**src/rtl/mouse_packet_decoder.sv**
```systemverilog
// PS/2 stream-mode packet decoder: gathers status/dX/dY bytes from the byte
// receiver, validates them and tracks a clamped absolute cursor position.
module mouse_packet_decoder #(
  parameter int X_MAX     = 160,
  parameter int Y_MAX     = 120,
  parameter int X_INIT    = 80,
  parameter int Y_INIT    = 60,
  parameter int T_TIMEOUT = 200000
) (
  input  logic       CLK,
  input  logic       RESETN,
  input  logic       ENABLE,
  output logic       READ_ENABLE,
  input  logic [7:0] BYTE_IN,
  input  logic [1:0] BYTE_ERROR_CODE_IN,
  input  logic       BYTE_READY_IN,
  output logic [7:0] MOUSE_STATUS,
  output logic [8:0] MOUSE_DX,
  output logic [8:0] MOUSE_DY,
  output logic [7:0] MOUSE_X,
  output logic [7:0] MOUSE_Y,
  output logic       PACKET_VALID,
  output logic       PACKET_ERROR
);

  localparam int CW = $clog2(T_TIMEOUT + 1);
  localparam logic signed [9:0] X_HI = 10'(X_MAX - 1);
  localparam logic signed [9:0] Y_HI = 10'(Y_MAX - 1);

  typedef enum logic [2:0] {IDLE, WAIT_B0, WAIT_B1, WAIT_B2, UPDATE} state_t;

  state_t          state, nxt;
  logic [CW-1:0]   tmo_cnt;
  logic            tmo, err_evt, acc_b0, acc_b1, acc_b2;
  logic [7:0]      st_q, dx_b, dy_b;
  logic [8:0]      dx_w, dy_w;
  logic signed [9:0] x_sum, y_sum;
  logic [7:0]      x_nxt, y_nxt;

  assign tmo = (tmo_cnt == CW'(T_TIMEOUT));

  always_ff @(posedge CLK or negedge RESETN)
    if (!RESETN) state <= IDLE;
    else         state <= nxt;

  // ENABLE low wins over everything, dropping any partial packet silently.
  always_comb begin
    nxt     = state;
    err_evt = 1'b0;
    acc_b0  = 1'b0;
    acc_b1  = 1'b0;
    acc_b2  = 1'b0;
    if (!ENABLE) nxt = IDLE;
    else begin
      case (state)
        IDLE: nxt = WAIT_B0;
        WAIT_B0:
          if (BYTE_READY_IN) begin
            if ((|BYTE_ERROR_CODE_IN) || !BYTE_IN[3]) err_evt = 1'b1;
            else begin acc_b0 = 1'b1; nxt = WAIT_B1; end
          end
        WAIT_B1:
          if (BYTE_READY_IN) begin
            if (|BYTE_ERROR_CODE_IN) begin err_evt = 1'b1; nxt = WAIT_B0; end
            else begin acc_b1 = 1'b1; nxt = WAIT_B2; end
          end else if (tmo) begin err_evt = 1'b1; nxt = WAIT_B0; end
        WAIT_B2:
          if (BYTE_READY_IN) begin
            if (|BYTE_ERROR_CODE_IN) begin err_evt = 1'b1; nxt = WAIT_B0; end
            else begin acc_b2 = 1'b1; nxt = UPDATE; end
          end else if (tmo) begin err_evt = 1'b1; nxt = WAIT_B0; end
        UPDATE:  nxt = WAIT_B0;
        default: nxt = IDLE;
      endcase
    end
  end

  always_comb begin
    READ_ENABLE = (state == WAIT_B0) || (state == WAIT_B1) || (state == WAIT_B2);
  end

  always_ff @(posedge CLK or negedge RESETN)
    if (!RESETN) tmo_cnt <= '0;
    else if (acc_b0 || acc_b1 || acc_b2 || !((state == WAIT_B1) || (state == WAIT_B2)))
      tmo_cnt <= '0;
    else if (!tmo) tmo_cnt <= tmo_cnt + 1'b1;

  // Overflow saturates the delta to the 9-bit extreme matching its sign.
  always_comb begin
    dx_w  = st_q[6] ? (st_q[4] ? 9'h100 : 9'h0FF) : {st_q[4], dx_b};
    dy_w  = st_q[7] ? (st_q[5] ? 9'h100 : 9'h0FF) : {st_q[5], dy_b};
    x_sum = $signed({2'b00, MOUSE_X}) + $signed({dx_w[8], dx_w});
    y_sum = $signed({2'b00, MOUSE_Y}) - $signed({dy_w[8], dy_w});
    x_nxt = x_sum[9] ? 8'd0 : ((x_sum > X_HI) ? X_HI[7:0] : x_sum[7:0]);
    y_nxt = y_sum[9] ? 8'd0 : ((y_sum > Y_HI) ? Y_HI[7:0] : y_sum[7:0]);
  end

  always_ff @(posedge CLK or negedge RESETN)
    if (!RESETN) begin
      st_q <= '0;
      dx_b <= '0;
      dy_b <= '0;
    end else begin
      if (acc_b0) st_q <= BYTE_IN;
      if (acc_b1) dx_b <= BYTE_IN;
      if (acc_b2) dy_b <= BYTE_IN;
    end

  always_ff @(posedge CLK or negedge RESETN)
    if (!RESETN) begin
      MOUSE_STATUS <= '0;
      MOUSE_DX     <= '0;
      MOUSE_DY     <= '0;
      MOUSE_X      <= 8'(X_INIT);
      MOUSE_Y      <= 8'(Y_INIT);
      PACKET_VALID <= 1'b0;
      PACKET_ERROR <= 1'b0;
    end else begin
      PACKET_VALID <= (state == UPDATE);
      PACKET_ERROR <= err_evt;
      if (state == UPDATE) begin
        MOUSE_STATUS <= st_q;
        MOUSE_DX     <= dx_w;
        MOUSE_DY     <= dy_w;
        MOUSE_X      <= x_nxt;
        MOUSE_Y      <= y_nxt;
      end
    end

endmodule
```
**config.mk**
```make
export PLATFORM = asap7
export DESIGN_NAME = mouse_packet_decoder
export DESIGN_NICKNAME = d
export VERILOG_FILES = /design/src/rtl/mouse_packet_decoder.sv
export SDC_FILE = /design/constraint.sdc
export NUM_CORES = 1
export LEC_CHECK = 0
export ABC_AREA = 1
export BUFFER_PORTS_ARGS = -buffer_cell BUFx2_ASAP7_75t_R
export CAP_MARGIN = 20
export CORE_MARGIN = 1.5
export CORE_UTILIZATION = 40
export CORNER = BC
export DETAILED_ROUTE_END_ITERATION = 6
export PLACE_DENSITY = 0.68
export REMOVE_ABC_BUFFERS = 1
export SKIP_CTS_REPAIR_TIMING = 1
export SYNTH_ARGS = -nofsm -noshare
export SYNTH_HDL_FRONTEND = slang
export SYNTH_SLANG_ARGS = --single-unit
```
**constraint.sdc**
```tcl
# times in ps, capacitances in fF
create_clock -name CLK -period 280 [get_ports CLK]
set_input_delay 56 -clock CLK [delete_from_list [all_inputs] [get_ports CLK]]
set_output_delay 56 -clock CLK [all_outputs]
set_load 0.5 [all_outputs]
```
* Yosys cells after proc, flatten, opt, wreduce, memory -nomap -nowiden
Index checks and enable logic that the tools add are counted.
** Operators by class
- Add/subtract/negate cells :: 3
- Order comparisons :: 2
- Equal/unequal tests :: 8
- Muxes and demuxes :: 36
- Reduce and logical (&&, ||, !) cells :: 14
** Operators by type and width (number)
- $mux 18 :: 2
- $mux 9 :: 4
- $mux 8 :: 4
- $mux 3 :: 7
- $add 18x1->18 const B :: 1
- $eq 18x18->1 const B :: 1
- $mux 1 :: 16
- $pmux 3 s4 :: 1
- $add 9x9->10 :: 1
- $gt 10x8->1 const B :: 1
- $gt 10x9->1 const B :: 1
- $sub 9x9->10 :: 1
- $logic_or 1x1->1 :: 7
- $eq 3x2->1 const B :: 2
- $ne 3x3->1 const B :: 2
- $reduce_or 2->1 :: 3
- $eq 3x1->1 const B :: 1
- $eq 3x3->1 const B :: 1
- $logic_not 3->1 :: 1
- $logic_not 1->1 :: 2
- $mux 2 :: 1
- $ne 2x1->1 const B :: 1
- $pmux 1 s2 :: 1
- $reduce_and 2->1 :: 1
** Word-level totals
- Register bits after elaboration :: 89
- Bits of input ports :: 14
- Output and inout port bits :: 45
- Logic and storage cells :: 75

* Longest topological paths before layout
Gate-level depths: netlist of the first run.
- Depth in word-level cells :: 10
- Mapped depth :: 15

* Worst setup path before layout of the first run
No wires, ideal clock.
- Path kind :: flip-flop to flip-flop
- Start point :: register st_q[6]
- End point :: register MOUSE_X[5]
- Setup time :: 14.6 ps
- Arrival time :: 291.2 ps
- Path slack :: -25.9 ps
- Stages on the path, launching flop included :: 16
- Path buffers :: 0
- Period minus slack after synthesis :: 305.9 ps
- Cell sequence :: DFFASRHQNx1 INVx6 NAND2x2 OAI21x1 NAND2x1 FAx1 INVx1 FAx1 INVx1 NOR2x1 OAI21x1 XNOR2x2 AOI21x1 NOR2x2 NOR2x2 AO21x2
** Between the ends
- Cells in the longest elaborated chain, start to end :: 5
** RTL lines
- start: declaration :: RTL line 35 : logic [7:0] st_q, dx_b, dy_b;
- start signal: assignment :: RTL line 100 : st_q <= '0;
- start signal: assignment :: RTL line 104 : if (acc_b0) st_q <= BYTE_IN;
- $mux 9 * :: RTL line 90 : dx_w = st_q[6] ? (st_q[4] ? 9'h100 : 9'h0FF) : {st_q[4], dx_b};
- $add 9x9->10 * :: RTL line 92 : x_sum = $signed({2'b00, MOUSE_X}) + $signed({dx_w[8], dx_w});
- $gt 10x9->1 :: RTL line 94 : x_nxt = x_sum[9] ? 8'd0 : ((x_sum > X_HI) ? X_HI[7:0] : x_sum[7:0]);
- $mux 8 :: RTL line 94
- $mux 8 * :: RTL line 94
- end signal: assignment :: RTL line 114 : MOUSE_X <= 8'(X_INIT);
- end signal: assignment :: RTL line 125 : MOUSE_X <= x_nxt;
- end: declaration :: RTL line 20 : output logic [7:0] MOUSE_X,
Mark *: on every way between the ends. The rest lies on a longest branch, timed or not.
A chain may end at the register's enable or synchronous reset.

* Final worst setup path of the first run
- Start point :: register st_q[6]
- End point :: register MOUSE_X[0]
Same word-level chain as after synthesis.

==> results of run 1 <==
==> worst paths after layout <==
check	startpoint	to	slack, ps	cells after the start
min in group CLK	BYTE_IN[6]	st_q[6]	21	2
worst min-delay path	RESETN	MOUSE_X[7]	17	1
worst min register to register	st_q[3]	st_q[3]	39	1
worst max register to register	st_q[6]	MOUSE_X[0]	-14	15
worst max-delay path	st_q[6]	MOUSE_X[0]	-14	15
max in group asynchronous	RESETN	MOUSE_STATUS[2]	195	2
==> layer usage <==
| metal | GRT usage [%] | share of wire [%] | wire [um] |
|---|---|---|---|
| M3 | 13.41 | 51 | 750 |
| M5 | 2.127 | 3.7 | 54 |
| M4 | 1.682 | 7.3 | 107 |
| M7 | 0 | 0 | 0 |
| M2 | 13.95 | 38 | 562 |
| M6 | 0 | 0 | 0 |
==> worst max-delay path, cell delays in order (launching register included) <==
cell and delay (ps):
DFFASRHQNx1_ASAP7_75t_R 57, INVx6_ASAP7_75t_R 10, BUFx6f_ASAP7_75t_R 14, OA21x2_ASAP7_75t_R 20, FAx1_ASAP7_75t_R 21, BUFx3_ASAP7_75t_R 18
MAJx2_ASAP7_75t_R 17, AOI21x1_ASAP7_75t_R 10, OAI21x1_ASAP7_75t_R 17, INVx3_ASAP7_75t_R 8, BUFx3_ASAP7_75t_R 13, NAND2x1_ASAP7_75t_R 11
AOI21x1_ASAP7_75t_R 12, NOR2x2_ASAP7_75t_R 21, NOR3x1_ASAP7_75t_R 19, OAI21x1_ASAP7_75t_R 11
==> area by class of cell <==
cell class / count / area, um^2
Multi-Input combinational cell: 345 / 36.67
Inverter: 95 / 4.374
Sequential cell: 86 / 32.60
Fill cell: 953 / 92.54
Tie cell: 87 / 3.805
Clock buffer: 13 / 1.691
Tap cell: 100 / 2.916
Timing Repair Buffer: 115 / 9.564
Clock inverter: 3 / 0.2770
==> power by group <==
group	internal (mW)	switching (mW)
Sequential	0.470	0.0848
Combinational	0.669	0.740
Clock	0.161	0.164
==> cells by family (layout without fill, tap and decap cells) <==
kind of cell / Yosys count / in the layout / share of synthesized area [%]
flops: 86 / 86 / 43.46
other cells: 2 / 87 / 0.1166
buf+inv: 114 / 226 / 7.852
compound gates: 129 / 129 / 17.67
fa+ha+maj: 5 / 5 / 1.166
xor+xnor: 17 / 17 / 3.635
simple gates: 194 / 194 / 26.10
==> metrics by stage <==
step | setup WS, ps | cells | area [um^2]
global placement | -6.393 | 805 | 87.51
floorplan | -67.85 | 613 | 77.20
CTS | -13.76 | 821 | 89.48
finish | -14.26 | 844 | 91.90
detailed placement | -10.52 | 805 | 87.51
global route | -21.98 | 844 | 91.90
==> layout by cell type (no fill, tap or decap), types with 13 or more instances in the layout <==
cell type,netlist,layout
AOI21x1_ASAP7_75t_R,20,20
AND2x2_ASAP7_75t_R,14,13
NAND2x1_ASAP7_75t_R,50,47
BUFx3_ASAP7_75t_R,0,51
OA21x2_ASAP7_75t_R,14,14
NOR2x1_ASAP7_75t_R,55,55
BUFx2_ASAP7_75t_R,17,59
OAI21x1_ASAP7_75t_R,30,30
TIEHIx1_ASAP7_75t_R,1,86
INVx1_ASAP7_75t_R,87,86
AO21x1_ASAP7_75t_R,58,58
AND3x1_ASAP7_75t_R,30,30
DFFASRHQNx1_ASAP7_75t_R,86,86
==> sequential cells by signal (all words and copies together), names as in the netlist, 3 cells and up <==
name	flops
dx_b	8
MOUSE_X	8
st_q	8
MOUSE_DX	8
dy_b	8
MOUSE_STATUS	8
MOUSE_DY	8
state	3
MOUSE_Y	7
tmo_cnt	18
==> impl_table.tex, run 1 <==
\begin{tabular}{lr}
\hline
Metric & Value \\
\hline
\multicolumn{2}{l}{\textbf{Route}} \\
Total DRC errors in the routed layout & 0 \\
Number of DRC violations after detailed-routing iteration 0 & 124 \\
Routed via count & $\sim$5.2k \\
Routed Antenna Nets & 0 \\
Vias per cell & 6.164 \\
Pre-Repair DR Iteration Count & 4 \\
Sum of routed wire length over all layers & 1.474 mm \\
Routed length per instance & between 1.5 and 2 um \\
\multicolumn{2}{l}{\textbf{Timing}} \\
Post-route clock period utilization & 105.1\% \\
Worst setup skew after layout & 3.686 ps \\
Setup-failing EPs final & 13 \\
Max Fclk & 3.398 GHz \\
Normalized max-slew margin & 66.32\% \\
Post-layout worst setup margin & -14.26 ps \\
Unrepaired setup endpoints after global routing & true \\
Accumulated negative setup slack & -91.18 ps \\
Hold WS & 16.94 ps \\
Final hold viol count & 0 \\
Actual transition at the worst max-transition pin & around 110 ps \\
Fin crit period & 294.3 ps \\
Final slew viol count & 0 \\
\multicolumn{2}{l}{\textbf{Setup path}} \\
Endpoint class of the critical path & register \\
Critical path data required time & roughly 310 ps \\
Critical path start-end classification & register to register \\
Maximum fanout count along the critical path & 6 \\
Startpoint type of the worst setup path & register \\
Data arrival time of the critical path & 329 ps \\
\multicolumn{2}{l}{\textbf{Clock tree}} \\
Number of clock sinks & 86 \\
H-tree depth reported by CTS & 3 \\
Clock tree from TritonCTS & done \\
Number of buffers created by CTS & 9 \\
Root buffer selected by CTS & BUFx4\_ASAP7\_75t\_R \\
Worst-case clock buffer depth & 2 \\
CTS clk-pin slew, worst paths & around 21 ps \\
Later-pin clock latency in the skew report & about 48 ps \\
\multicolumn{2}{l}{\textbf{Logic synthesis}} \\
Count of different cell masters after synthesis & 39 \\
Most frequent cell after synthesis & INVx1\_ASAP7\_75t\_R \\
Share of synthesized area occupied by flip-flops and latches & a little over two fifths \\
Share of Yosys cell area claimed by the top area cell type & 43.46\% \\
Instance count of the mapped netlist & roughly 550 \\
List of most frequent post-synthesis cells & INVx1\_ASAP7\_75t\_R, DFFASRHQNx1\_ASAP7\_75t\_R, AO21x1\_ASAP7\_75t\_R \\
YS warnings & 1 \\
Avg Cell Area, Syn & 0.1371 um\^{}2 \\
Post-synth ARST share & 100.0\% \\
Cell Area, Synth & 75.01 um\^{}2 \\
Synth top area cells & DFFASRHQNx1\_ASAP7\_75t\_R, AO21x1\_ASAP7\_75t\_R, NOR2x1\_ASAP7\_75t\_R \\
Synth Register Bits & 86 \\
Most used DFF post-synth & DFFASRHQNx1\_ASAP7\_75t\_R \\
Cell type with the highest aggregate area in the netlist & DFFASRHQNx1\_ASAP7\_75t\_R \\
\multicolumn{2}{l}{\textbf{Placement}} \\
Final estimated routing congestion in global placement & 0.5706 \\
Port Buffers & 57 \\
Detailed placer's ending HPWL & 1.131 mm \\
\multicolumn{2}{l}{\textbf{Power and ir drop}} \\
Power per standard cell area & between 20000 and 25000 nW/um\^{}2 \\
Tot Pwr & 2.288 mW \\
Worst vdd ir & 6.316 mV \\
Leakage component of the power & 49.50 nW \\
\multicolumn{2}{l}{\textbf{Floorplan}} \\
Area of the die & around 280 um\^{}2 \\
Initial Utilization & roughly two fifths \\
\# IOs & 59 \\
Core Rows & 50 \\
Die X-Extent & 16.69 um \\
Vertical die dimension & about 17 um \\
Core ar. & 184.4 um\^{}2 \\
\multicolumn{2}{l}{\textbf{Hold path}} \\
HP Class & input pin to async pin \\
\multicolumn{2}{l}{\textbf{Layout}} \\
Area growth syn-to-layout & 22.51\% \\
Share of cells above drive strength 1 & 28.49\% \\
Post-layout utilization of the core & 49.83\% \\
Total inserted antenna cells & 0 \\
Total number of nets in the final design & approximately 760 \\
\multicolumn{2}{l}{\textbf{Status}} \\
Violated checks & negative setup slack \\
Result of the run & finished, violations left \\
\multicolumn{2}{l}{\textbf{Job}} \\
Count of max-cap constraint violations & 0 \\
\multicolumn{2}{l}{\textbf{Global routing}} \\
Largest net degree at the start of global routing & 46 \\
Congestion Overflow GR & 0 \\
All-Layer GR Usage & 6.416\% \\
Via count of the first global-routing pass & roughly 4.9k \\
Global-route wire length before repair & between 2 and 2.5 mm \\
\hline
\end{tabular}
Note: power is estimated with default switching activity, not from simulation.
==> inputs of run 2 (changes only) <==
GPL_TIMING_DRIVEN = 0   (was not set)
==> impl_table.tex, run 2 (same netlist as run 1, synthesis figures left out) <==
\begin{tabular}{lr}
\hline
Metric & Value \\
\hline
\multicolumn{2}{l}{\textbf{Status}} \\
Result of the run & finished, violations left \\
Violated checks & negative setup slack \\
\multicolumn{2}{l}{\textbf{Clock tree}} \\
CTS clk-pin slew, worst paths & 22 ps (about the same) \\
Worst-case clock buffer depth & 2 (unchanged) \\
Root buffer selected by CTS & BUFx4\_ASAP7\_75t\_R \\
Clock tree from TritonCTS & done \\
H-tree depth reported by CTS & 3 (unchanged) \\
Later-pin clock latency in the skew report & 49 ps (about the same) \\
Number of buffers created by CTS & 9 (unchanged) \\
Number of clock sinks & 86 (unchanged) \\
\multicolumn{2}{l}{\textbf{Setup path}} \\
Worst path cell trace & NAND2x2 -> BUFx3 -> OA21x2 -> FAx1 -> INVx1 -> FAx1 -> INVx1 -> NOR2x1 -> OAI21x1 -> XNOR2x2 -> AOI21x1 -> NOR2x2 -> NOR2x2 -> AO21x2 \\
Critical path start-end classification & register to register \\
Crit path buf inv count & 3 (-2) \\
Critical-path cell with the highest stage delay & DFFASRHQNx1\_ASAP7\_75t\_R \\
Number of cell instances on the worst register-to-register path & 14 (-1) \\
Startpoint type of the worst setup path & register \\
Kind of cell adding the most delay to the critical path & simple AND/OR/NAND/NOR gates \\
Biggest cell delay along the critical path & 60 ps (+3 ps) \\
Critical path data required time & 315 ps (about the same) \\
Endpoint class of the critical path & register \\
Number of cells on the critical path & 14 (-1) \\
Data arrival time of the critical path & 344 ps (+16 ps) \\
Maximum fanout count along the critical path & 6 (unchanged) \\
\multicolumn{2}{l}{\textbf{Timing}} \\
Hold WS & 13.37 ps (-3.573 ps) \\
Unrepaired setup endpoints after global routing & true \\
Accumulated negative setup slack & -295.6 ps (-204.4 ps) \\
Post-route clock period utilization & 110.4\% (+5.3 points) \\
Setup-failing EPs final & 15 (+2) \\
Actual transition at the worst max-transition pin & 114.0 ps (+6.240 ps) \\
Max Fclk & 3.236 GHz (-4.8\%) \\
Worst setup skew after layout & 3.373 ps (-0.3122 ps) \\
Fin crit period & 309.0 ps (+14.75 ps) \\
Final hold viol count & 0 (unchanged) \\
Normalized max-slew margin & 64.37\% (-1.9 points) \\
Post-layout worst setup margin & -29.01 ps (-14.75 ps) \\
Final slew viol count & 0 (unchanged) \\
\multicolumn{2}{l}{\textbf{Placement}} \\
Detailed placer's ending HPWL & 1.081 mm (-4.4\%) \\
Cell total after placement & 772 (-4.1\%) \\
Final estimated routing congestion in global placement & 0.5629 (-1.3\%) \\
Port Buffers & 57 (unchanged) \\
\multicolumn{2}{l}{\textbf{Power and ir drop}} \\
Share of power burned in the clock network & 13.8\% (-0.4 points) \\
Leakage component of the power & 46.67 nW (-5.7\%) \\
Net switching power & 959.5 uW (-3.0\%) \\
Worst vdd ir & 5.720 mV (-9.4\%) \\
Power share of the sequential group & 25.6\% (+1.3 points) \\
Switching part of the total & 44.29\% (+1.1 points) \\
Part of the total power dissipated in combinational logic & 60.6\% (-1.0 points) \\
Internal cell power & 1.207 mW (-7.1\%) \\
Power per standard cell area & 24200 nW/um\^{}2 (-2.8\%) \\
Tot Pwr & 2.166 mW (-5.3\%) \\
\multicolumn{2}{l}{\textbf{Route}} \\
Total DRC errors in the routed layout & 0 (unchanged) \\
Total M3 wirelength after detailed routing & 738 um (-1.6\%) \\
Number of DRC violations after detailed-routing iteration 0 & 94 (-24\%) \\
Sum of routed wire length over all layers & 1.458 mm (-1.1\%) \\
Routed Antenna Nets & 0 (unchanged) \\
Pre-Repair DR Iteration Count & 4 (unchanged) \\
Sum of routed wire segments on M2 & 569 um (+1.2\%) \\
Routed length per instance & 1.782 um (+2.1\%) \\
Vias per cell & 6.336 (+2.8\%) \\
Routed wl M4 & 114 um (+6.5\%) \\
Routed via count & 5183 (-0.37\%) \\
\multicolumn{2}{l}{\textbf{Global routing}} \\
Global-route wire length before repair & 2.350 mm (-0.21\%) \\
All-Layer GR Usage & 6.351\% (-0.065 points) \\
Largest net degree at the start of global routing & 39 (-15\%) \\
Congestion Overflow GR & 0 (unchanged) \\
Via count of the first global-routing pass & 4801 (-2.1\%) \\
\multicolumn{2}{l}{\textbf{Job}} \\
Count of max-cap constraint violations & 0 (unchanged) \\
\multicolumn{2}{l}{\textbf{Layout}} \\
Total inserted antenna cells & 0 (unchanged) \\
Non-Filler Instances & 818 (-3.1\%) \\
Total number of nets in the final design & 730 (-3.4\%) \\
Leading cell types in the layout, fill and taps excluded & DFFASRHQNx1\_ASAP7\_75t\_R, TIEHIx1\_ASAP7\_75t\_R, INVx1\_ASAP7\_75t\_R \\
Area growth syn-to-layout & 19.34\% \\
Share of cells above drive strength 1 & 26.04\% (-2.5 points) \\
Top reg by flops & tmo\_cnt \\
Max reg flops & 18 (unchanged) \\
\multicolumn{2}{l}{\textbf{Floorplan}} \\
Core ar. & 184.4 um\^{}2 (unchanged) \\
Vertical die dimension & 16.69 um (unchanged) \\
Initial Utilization & 40.67\% (unchanged) \\
Area of the die & 278.7 um\^{}2 (unchanged) \\
Core Rows & 50 (unchanged) \\
Die X-Extent & 16.69 um (unchanged) \\
\# IOs & 59 (unchanged) \\
\multicolumn{2}{l}{\textbf{Hold path}} \\
HP Class & input pin to async pin \\
\hline
\end{tabular}
==> run 2: cell count changes in the layout (fill, tap and decap cells not counted), sizes merged <==
cell,previous run,this run
BUF,128,103
INV,98,97
==> run 2: path summary, 6_finish.rpt <==
kind                               end        from  slack [ps]
setup reg to reg            MOUSE_X[5]     st_q[4]         -29
hold reg to reg                st_q[3]     st_q[3]          39
setup / recovery            MOUSE_X[5]     st_q[4]         -29
max in group asynchronous   MOUSE_Y[5]      RESETN         195
hold / removal             MOUSE_DX[6]      RESETN          13
min in group CLK               dy_b[5]  BYTE_IN[5]          22
==> run 2: final cells by class <==
| cell class | instances | area [um^2] |
|---|---|---|
| fillers | 962 | 94.92 |
| multi-input cells | 345 | 36.51 |
| flip-flops and latches | 86 | 32.60 |
| repair buffers | 89 | 7.480 |
| inverters | 95 | 4.447 |
| tie cells | 87 | 3.805 |
| well taps | 100 | 2.916 |
| clock buffers | 14 | 1.589 |
| clock inverters | 2 | 0.1750 |
==> run 2: worst reg2reg max path, stage by stage (launching register included) <==
cell and delay [ps]:
DFFASRHQNx1_ASAP7_75t_R 60, NAND2x2_ASAP7_75t_R 23, BUFx3_ASAP7_75t_R 19, OA21x2_ASAP7_75t_R 20, FAx1_ASAP7_75t_R 17, INVx1_ASAP7_75t_R 14, FAx1_ASAP7_75t_R 15, INVx1_ASAP7_75t_R 14
NOR2x1_ASAP7_75t_R 12, OAI21x1_ASAP7_75t_R 14, XNOR2x2_ASAP7_75t_R 29, AOI21x1_ASAP7_75t_R 13, NOR2x2_ASAP7_75t_R 20, NOR2x2_ASAP7_75t_R 11, AO21x2_ASAP7_75t_R 15
==> run 2: per-stage QoR <==
stage               util (%)  setup slack (ps)  cell area [um^2]
finish                 48.54            -29.01             89.52
global route           48.54            -40.13             89.52
CTS                    47.00            -136.5             86.68
detailed placement     46.04            -132.7             84.91
global placement       45.69            -130.1             84.27
floorplan                  -            -67.85             77.20
==> run 2: power by group through the flow <==
stage,combinational [mW],clock [mW],sequential (mW)
after global placement,1.15,0,0.582
final,1.31,0.299,0.555
after CTS,1.17,0.304,0.572
after global routing,1.37,0.318,0.562
after floorplan,1.02,0,0.571
after detailed placement,1.17,0,0.583
==> run 2: metal layers <==
layer | part of all wire [%] | vias up | GRT usage [%]
M7 | 0 | - | 0
M6 | 0 | 0 | 0
M1 | - | 1977 | -
M4 | 7.8 | 42 | 1.780
M5 | 2.4 | 0 | 1.710
M3 | 51 | 264 | 13.03
M2 | 39 | 2900 | 14.36
